--- config.mk ---
export PLATFORM = ihp-sg13g2
export DESIGN_NAME = micro_sequencer
export DESIGN_NICKNAME = d
export VERILOG_FILES = /design/src/rtl/micro_sequencer.sv
export SDC_FILE = /design/constraint.sdc
export NUM_CORES = 1
export LEC_CHECK = 0
export BUFFER_PORTS_ARGS = -buffer_cell sg13g2_buf_4
export CAP_MARGIN = 10
export CORE_MARGIN = 20
export CORE_UTILIZATION = 50
export CTS_CLUSTER_DIAMETER = 80
export CTS_CLUSTER_SIZE = 4
export DETAILED_ROUTE_END_ITERATION = 6
export GPL_TIMING_DRIVEN = 0
export PLACE_DENSITY_LB_ADDON = 0.05
export SLEW_MARGIN = 10
export SYNTH_ARGS = -nofsm -noshare
export SYNTH_HDL_FRONTEND = slang
export SYNTH_SLANG_ARGS = --single-unit
--- constraint.sdc ---
create_clock -name clk -period 1.2 [get_ports clk]
set_clock_uncertainty 0.05 [all_clocks]
set_input_delay 0.24 -clock clk [delete_from_list [all_inputs] [get_ports clk]]
set_output_delay 0.24 -clock clk [all_outputs]
set_load 0.005 [all_outputs]
--- src/rtl/micro_sequencer.sv ---
// Next-microaddress sequencer: JAM branching, Z/N flag register, memory stall and timeout trap.
// Optional breakpoint/halt support is compiled in with MICRO_SEQ_BREAKPOINT_EN.
module micro_sequencer #(
  parameter int         TIMEOUT    = 15,
  parameter logic [8:0] TRAP_ADDR  = 9'h1F0,
  parameter logic [8:0] RESET_ADDR = 9'h000
) (
  input  logic       clk,
  input  logic       rst,
  input  logic [7:0] Addr,
  input  logic [1:0] JAM,
  input  logic [1:0] M,
  input  logic       set_F,
  input  logic       alu_z,
  input  logic       alu_n,
  input  logic [7:0] ir_opcode,
  input  logic       mem_ready,
  output logic [7:0] MPC,
  output logic       J_OUT,
  output logic       flag_z,
  output logic       flag_n,
  output logic       stall,
  output logic       mem_timeout
`ifdef MICRO_SEQ_BREAKPOINT_EN
  ,
  input  logic [8:0] bp_addr,
  input  logic       bp_valid,
  input  logic       bp_resume,
  output logic       halted
`endif
);

  localparam logic [7:0] TRAP_CNT = 8'(TIMEOUT - 1);

  function automatic logic [7:0] sat_inc(input logic [7:0] v);
    return (v == 8'hFF) ? v : v + 8'd1;
  endfunction

  logic [8:0] addr_p1;
  logic       flag_z_p1;
  logic       flag_n_p1;
  logic       timeout_p1;
  logic [7:0] stall_cnt;
  logic       halt_freeze;
  logic       mem_req;
  logic       trap_now;
  logic       mem_stall;
  logic       ez;
  logic       en;
  logic [8:0] next_addr;

`ifdef MICRO_SEQ_BREAKPOINT_EN
  logic halted_q;
  // bp_hold suppresses re-breaking until the sequencer loads some other address
  logic bp_hold;
  assign halt_freeze = halted_q;
  assign halted      = halted_q;
`else
  assign halt_freeze = 1'b0;
`endif

  assign mem_req   = |M;
  assign trap_now  = mem_req && !mem_ready && (stall_cnt == TRAP_CNT) && !halt_freeze;
  assign mem_stall = mem_req && !mem_ready && !trap_now;
  assign stall     = mem_stall || halt_freeze;

  assign ez = set_F ? alu_z : flag_z_p1;
  assign en = set_F ? alu_n : flag_n_p1;

  always_comb begin
    next_addr = {1'b0, Addr};
    case (JAM)
      2'b00: next_addr = {1'b0, Addr};
      2'b01: next_addr = {1'b0, ir_opcode};
      2'b10: next_addr = {ez, Addr};
      2'b11: next_addr = {en, Addr};
      default: next_addr = {1'b0, Addr};
    endcase
  end

  // p1: registered control-store address, flags, stall counter
  always_ff @(posedge clk) begin
    if (rst) begin
      addr_p1    <= RESET_ADDR;
      flag_z_p1  <= 1'b0;
      flag_n_p1  <= 1'b0;
      timeout_p1 <= 1'b0;
      stall_cnt  <= 8'd0;
    end else if (halt_freeze) begin
      addr_p1 <= addr_p1;
    end else if (trap_now) begin
      addr_p1    <= TRAP_ADDR;
      timeout_p1 <= 1'b1;
      stall_cnt  <= 8'd0;
    end else if (mem_stall) begin
      stall_cnt <= sat_inc(stall_cnt);
    end else begin
      addr_p1   <= next_addr;
      stall_cnt <= 8'd0;
      if (set_F) begin
        flag_z_p1 <= alu_z;
        flag_n_p1 <= alu_n;
      end
    end
  end

`ifdef MICRO_SEQ_BREAKPOINT_EN
  always_ff @(posedge clk) begin
    if (rst) begin
      halted_q <= 1'b0;
      bp_hold  <= 1'b0;
    end else if (halted_q) begin
      if (bp_resume) halted_q <= 1'b0;
    end else if (!trap_now && !mem_stall) begin
      if (bp_valid && (next_addr == bp_addr) && !bp_hold) begin
        halted_q <= 1'b1;
        bp_hold  <= 1'b1;
      end else if (next_addr != bp_addr) begin
        bp_hold <= 1'b0;
      end
    end
  end
`endif

  assign {J_OUT, MPC} = addr_p1;
  assign flag_z       = flag_z_p1;
  assign flag_n       = flag_n_p1;
  assign mem_timeout  = timeout_p1;

endmodule
==> results of run 1 <==
==> worst min path at each step <==
stage | from | slack [ns] | cells after the start | endpoint
after floorplan | mem_timeout | 0.22 | 2 | mem_timeout
after global routing | rst | 0.13 | 2 | addr_p1[8]
after global placement | mem_timeout | 0.23 | 2 | mem_timeout
after detailed placement | mem_timeout | 0.23 | 2 | mem_timeout
after CTS | rst | 0.13 | 2 | mem_timeout
final | rst | 0.14 | 2 | addr_p1[8]
==> logic make-up (layout without fill, tap and decap cells) <==
family | Yosys count | after routing
simple gates | 41 | 41
compound gates | 24 | 24
flops | 20 | 20
buf+inv | 15 | 68
mux | 13 | 13
other cells | 1 | 20
==> registers in the layout (all words and copies together), names as in the netlist <==
name and flops:
mem_timeout 1, flag_n 1, stall_cnt 8, addr_p1 9
flag_z 1
==> report_power, final <==
part           internal (W)  switching (W)
sequential         0.000931      0.0000112
clock             0.0000828       0.000134
combinational      0.000108      0.0000613
==> timing repair <==
action	in CTS	in global routing
setup buffers	0	9
resized for setup	3	4
setup endpoints to repair	2	9
pin swaps	0	1
hold endpoints to repair	0	0
==> cells in the final DEF, fill, tap and decap left out, types with 7 or more instances in the layout <==
master / synthesis / routed
buf_2: 1 / 7
nor2_1: 7 / 7
buf_1: 0 / 9
inv_1: 12 / 12
tiehi: 1 / 20
buf_4: 0 / 38
dfrbpq_1: 20 / 15
a21oi_1: 13 / 13
nand2_1: 7 / 7
o21ai_1: 10 / 10
mux2_1: 13 / 13
==> routing by layer <==
metal / routed length (um) / vias to the layer above
Metal2: 2140 / 407
Metal1: - / 530
Metal5: 0 / -
Metal3: 1610 / 22
Metal4: 126 / 0
==> metrics by stage <==
step	util	total power (W)	hold slack, ns
after floorplan	-	0.00102	0.218
after global placement	0.749	0.00111	0.228
after detailed placement	0.751	0.00112	0.233
after CTS	0.766	0.00133	0.130
after global routing	0.787	0.00137	0.127
final	0.787	0.00133	0.136
==> cell usage after synthesis, drive strengths merged <==
library cell  instances  area share
or2                   1      0.0046
nand3                 5       0.023
nor2b                 7       0.034
nor2                  8       0.031
mux2                 13        0.12
and2                  4       0.019
nand2                 7       0.026
nor3                  3       0.018
tiehi                 1      0.0037
o21ai                10       0.046
dfrbpq               20        0.50
a221oi                1      0.0074
nand4                 1      0.0056
or4                   1      0.0083
and4                  4       0.031
inv                  12       0.033
a21oi                13       0.060
buf                   3       0.029
==> final cells by class <==
type	instances	area, um^2
buffer	3	56.2
inverter	12	65.3
sequential	20	989
tie	20	145
timing repair buffer	48	626
clock buffer	5	45.4
fill	140	755
multi-input combinational	78	856
==> impl_metrics.py, run 1 <==
metrics = {
    "outcome": {
        "status": "completed",
    },
    "placed_design": {
        "port_buffers": 38,
        "preCtsSetupSlack_ns": 0.00263,
        "post-place-cells": 172,
        "gp_congestion": 0.537,
        "dpl.hpwl_um": 3220,
        "post_dp_cell_area_um2": 2660,
    },
    "clock_tree": {
        "cts_hold_buf": 0,
        "cts.path.max_buffers": 2,
        "clkTransAtPathRegs_ns": 0.06,
        "cts-root-buf": "buf_2",
        "h-tree-depth": 2,
        "worstSkewPairLatency_ns": 0.19,
        "cts_tree": "built",
        "clock-sinks": 20,
        "cts_buffers": 5,
    },
    "floorplanning": {
        "die_h_um": 103,
        "ios": 39,
        "taps": 0,
        "start_util": 0.554,
        "die_x_um": 103,
        "fp.coreArea_um2": 3540,
        "die_area_um2": 10500,
        "rows": 15,
    },
    "grt": {
        "grt_pass1_vias": 1024,
        "grt_use_metal2": 0.139,
        "grt_pass1_wl_um": 6220,
        "grtUsageTotal": 0.0549,
        "grt_overflow": 0,
        "grt_max_degree": 9,
        "use_metal4": 0.00366,
        "antenna_found_initial": 0,
        "top_usage_layer": "Metal2",
        "metal3_usage": 0.0848,
    },
    "final_layout": {
        "fin_nets": 214,
        "syn2layout_area_growth_pct": 41.9,
        "final_area_um2": 2780,
        "layout-drive-gt1-share": 0.317,
        "fin_cells": 186,
        "diodes": 0,
    },
    "worst_setup_path": {
        "slowest_stage": "nor2b_2",
        "critPathLaunchType": "input pin",
        "critPathKind": "in -> out",
        "critPathBufInv": 2,
        "worstRegToRegCells": 6,
        "crit_cells": 5,
        "end_kind": "primary output",
        "critPathMaxFanout": 7,
        "reg2reg_to": "addr_p1[1]",
        "crit_start": "M[0]",
        "critPathTopFamily": "simple AND/OR/NAND/NOR gates",
        "cp_cell_sequence": "buf_4 -> nor2_1 -> nor2_2 -> nor2b_2 -> buf_4",
        "cp_data_arrival_time_ns": 0.86,
        "cp.required_ns": 0.91,
        "max_stage_delay_ns": 0.20,
        "crit_top_cell": "buf_4",
        "r2r-start": "stall_cnt[5]",
        "r2r_slack_ns": 0.07,
        "crit_path_end": "stall",
    },
    "yosys": {
        "syn-cell-area_um2": 1960,
        "syn_inst": 114,
        "synth_mux_area_frac": 0.120,
        "synth_comb_area_leader": "simple AND/OR/NAND/NOR gates",
        "synthXorXnorAreaFrac": 0,
        "yosys_warnings": 1,
        "syn_area_per_cell_um2": 17.2,
        "synth_compound_area_frac": 0.114,
        "synthSimpleGateAreaFrac": 0.201,
        "synth-seq-cells": 20,
        "ys_types": 23,
        "seq_area_frac_synth": 0.500,
    },
    "sta": {
        "worstMarginPinSlew_ns": 0.172,
        "finalCritPeriodShare": 0.956,
        "max_freq_mhz": 872,
        "slew_violations": 0,
        "hold_viol": 0,
        "drv_fanout": 0,
        "max_slew_margin": 0.931,
        "fin_ws_ns": 0.0526,
        "finalSetupViolations": 0,
        "fin_setup_tns_ns": 0,
        "min_period_ns": 1.15,
    },
    "pwr": {
        "peakVddDrop_v": 0.00406,
        "p_leak_nw": 69.9,
        "pwr_density_cell_nw_per_um2": 477,
    },
    "drt": {
        "wl_per_cell_um": 20.8,
        "vias_per_cell": 5.16,
        "dr.first_iter.drc_count": 54,
        "drc": 0,
        "ant_nets": 0,
        "vias": 959,
        "first_pass_iters": 4,
        "routed_wl_um": 3880,
    },
    "worst_hold_path": {
        "hold_path_class": "in -> reg",
    },
    "flow_run": {
        "drv_cap": 0,
    },
}
No activity file was read; power rests on OpenSTA's default activity.
==> inputs of run 2 (changes only) <==
CORE_UTILIZATION = 46   (was 50)
==> run 2 against run 1 <==
Fmax grew 0.54%. Hold slack gained 0.011 ns. Register-to-register slack is essentially flat. Largest power group unchanged. Global-route usage shrank 0.35 points. Flip-flop and latch count is the same. Die area grew 5.3%. First-iteration DRC count grew 30%. Sequential power is essentially flat. Via count shrank 3.6%.
==> impl_metrics.py, run 2 (synthesized netlist as in run 1, its figures left out) <==
metrics = {
    "outcome": {
        "status": "completed",
    },
    "clock_tree": {
        "cts-root-buf": "buf_2",
        "h-tree-depth": 2,
        "cts_tree": "built",
        "cts.path.max_buffers": 2,
        "worstSkewPairLatency_ns": 0.19,
        "clock-sinks": 20,
        "clkTransAtPathRegs_ns": 0.06,
        "cts_buffers": 5,
        "cts_hold_buf": 0,
    },
    "worst_hold_path": {
        "hold_path_end": "addr_p1[8]",
        "hold_path_class": "in -> reg",
        "hold_depth": 2,
        "hold_start": "rst",
    },
    "sta": {
        "hold_viol": 0,
        "fin_setup_tns_ns": 0,
        "max_freq_mhz": 876,
        "drv_fanout": 0,
        "fin_ws_ns": 0.0587,
        "finalSetupViolations": 0,
        "fin_hold_ws_ns": 0.147,
        "min_period_ns": 1.14,
        "max_slew_margin": 0.936,
        "finalCritPeriodShare": 0.951,
        "slew_violations": 0,
        "worstMarginPinSlew_ns": 0.160,
    },
    "floorplanning": {
        "taps": 0,
        "ios": 39,
        "rows": 16,
        "fp.coreArea_um2": 3920,
        "die_x_um": 105,
        "die_h_um": 105,
        "die_area_um2": 11100,
        "start_util": 0.500,
    },
    "final_layout": {
        "largest_reg_flops": 9,
        "multi_input_area_um2": 853,
        "syn2layout_area_growth_pct": 40.2,
        "top_regs": "addr_p1: 9 flops, stall_cnt: 8 flops",
        "most-common-layout-cells": "buf_4 (39), tiehi (20), dfrbpq_1 (14)",
        "seq_area_um2": 991,
        "layout_commonest_cell": "buf_4",
        "layout-drive-gt1-share": 0.326,
        "diodes": 0,
        "regMostFlops": "addr_p1",
        "nFillCells": 188,
        "fin_nets": 209,
    },
    "pwr": {
        "clockPowerShare": 0.164,
        "power.share.switching": 0.155,
        "seqPwrFrac": 0.710,
        "pwr_density_cell_nw_per_um2": 482,
        "pwr-share-comb": 0.126,
        "netSwitchingPower_w": 0.000206,
        "p_leak_nw": 91.2,
        "p_int_w": 0.00112,
        "peakVddDrop_v": 0.00282,
    },
    "worst_setup_path": {
        "reg2reg_to": "addr_p1[1]",
        "cp_data_arrival_time_ns": 0.85,
        "cp.required_ns": 0.91,
        "r2r_slack_ns": 0.08,
        "worstRegToRegCells": 6,
        "critPathMaxFanout": 5,
        "r2r-start": "stall_cnt[3]",
        "end_kind": "primary output",
        "critPathLaunchType": "register",
        "critPathKind": "reg -> out",
    },
    "drt": {
        "vias": 924,
        "ant_nets": 0,
        "metal2_length_um": 2230,
        "first_pass_iters": 4,
        "vias_per_cell": 5.10,
        "routed_wl_um": 3850,
        "route.metal4.wl_um": 36,
        "wl_metal3_um": 1580,
        "dr.first_iter.drc_count": 70,
        "wl_per_cell_um": 21.3,
        "drc": 0,
    },
    "placed_design": {
        "preCtsSetupSlack_ns": -0.0227,
        "dpl.hpwl_um": 3230,
        "port_buffers": 38,
        "gp_congestion": 0.548,
    },
    "flow_run": {
        "drv_cap": 0,
    },
    "grt": {
        "grt_overflow": 0,
        "grt_pass1_wl_um": 6080,
        "grtUsageTotal": 0.0514,
        "grt_max_degree": 9,
        "antenna_found_initial": 0,
        "grt_pass1_vias": 983,
    },
}
[run 2: cell count changes in the layout (fill, tap and decap cells not counted), sizes merged]
cell / before / now
buf: 56 / 51
[run 2: worst max-delay path, cell delays in order, from the launching register on]
cell and delay [ns]:
dfrbpq_2 0.22, nor2b_1 0.11, and4_2 0.20, nor2b_2 0.06, buf_4 0.08
[run 2: final cells by class]
cell class	instances	share of cell area
tie cells	20	0.0528
flip-flops and latches	20	0.360
multi-input cells	78	0.310
inverters	12	0.0237
repair buffers	43	0.216
plain buffers	3	0.0204
clock buffers	5	0.0165
[run 2: stage by stage]
stage | std cells | instance area, um^2 | util | total power [W]
2_1_floorplan | 133 | 2100 | - | 0.00102
6_report | 181 | 2750 | 0.702 | 0.00133
4_1_cts | 177 | 2710 | 0.692 | 0.00133
5_1_grt | 181 | 2750 | 0.702 | 0.00138
3_3_place_gp | 171 | 2650 | 0.676 | 0.00112
3_5_place_dp | 172 | 2660 | 0.678 | 0.00112
[run 2: how the worst max path moves through the flow]
stage | from | to | slack (ns) | depth (start not counted)
final | stall_cnt[1] | stall | 0.06 | 4
after CTS | stall_cnt[1] | stall | 0.009 | 4
after detailed placement | stall_cnt[4] | addr_p1[1] | -0.02 | 6
after global placement | M[0] | stall | 0.05 | 5
after floorplan | stall_cnt[4] | stall_cnt[5] | 0.25 | 5
after global routing | stall_cnt[1] | stall | -0.003 | 4
[run 2: routing by layer]
layer,up-vias,GRT usage,share of wire
Metal5,-,0,0
Metal4,0,0,0.0093
Metal3,8,0.0774,0.41
Metal2,392,0.136,0.58
Metal1,524,-,-
[run 2: power groups by stage]
stage	sequential, W	combinational [W]	clock (W)
after floorplan	0.000953	0.0000700	0
after global placement	0.000954	0.000161	0
after detailed placement	0.000956	0.000164	0
after CTS	0.000941	0.000165	0.000225
after global routing	0.000942	0.000183	0.000254
final	0.000942	0.000167	0.000217
[run 2: repair_timing]
item	CTS	global route
setup buffers	0	4
resized for setup	5	3
endpoints found under the setup margin	7	4
endpoints found under the hold margin	0	0
pin swaps	0	2
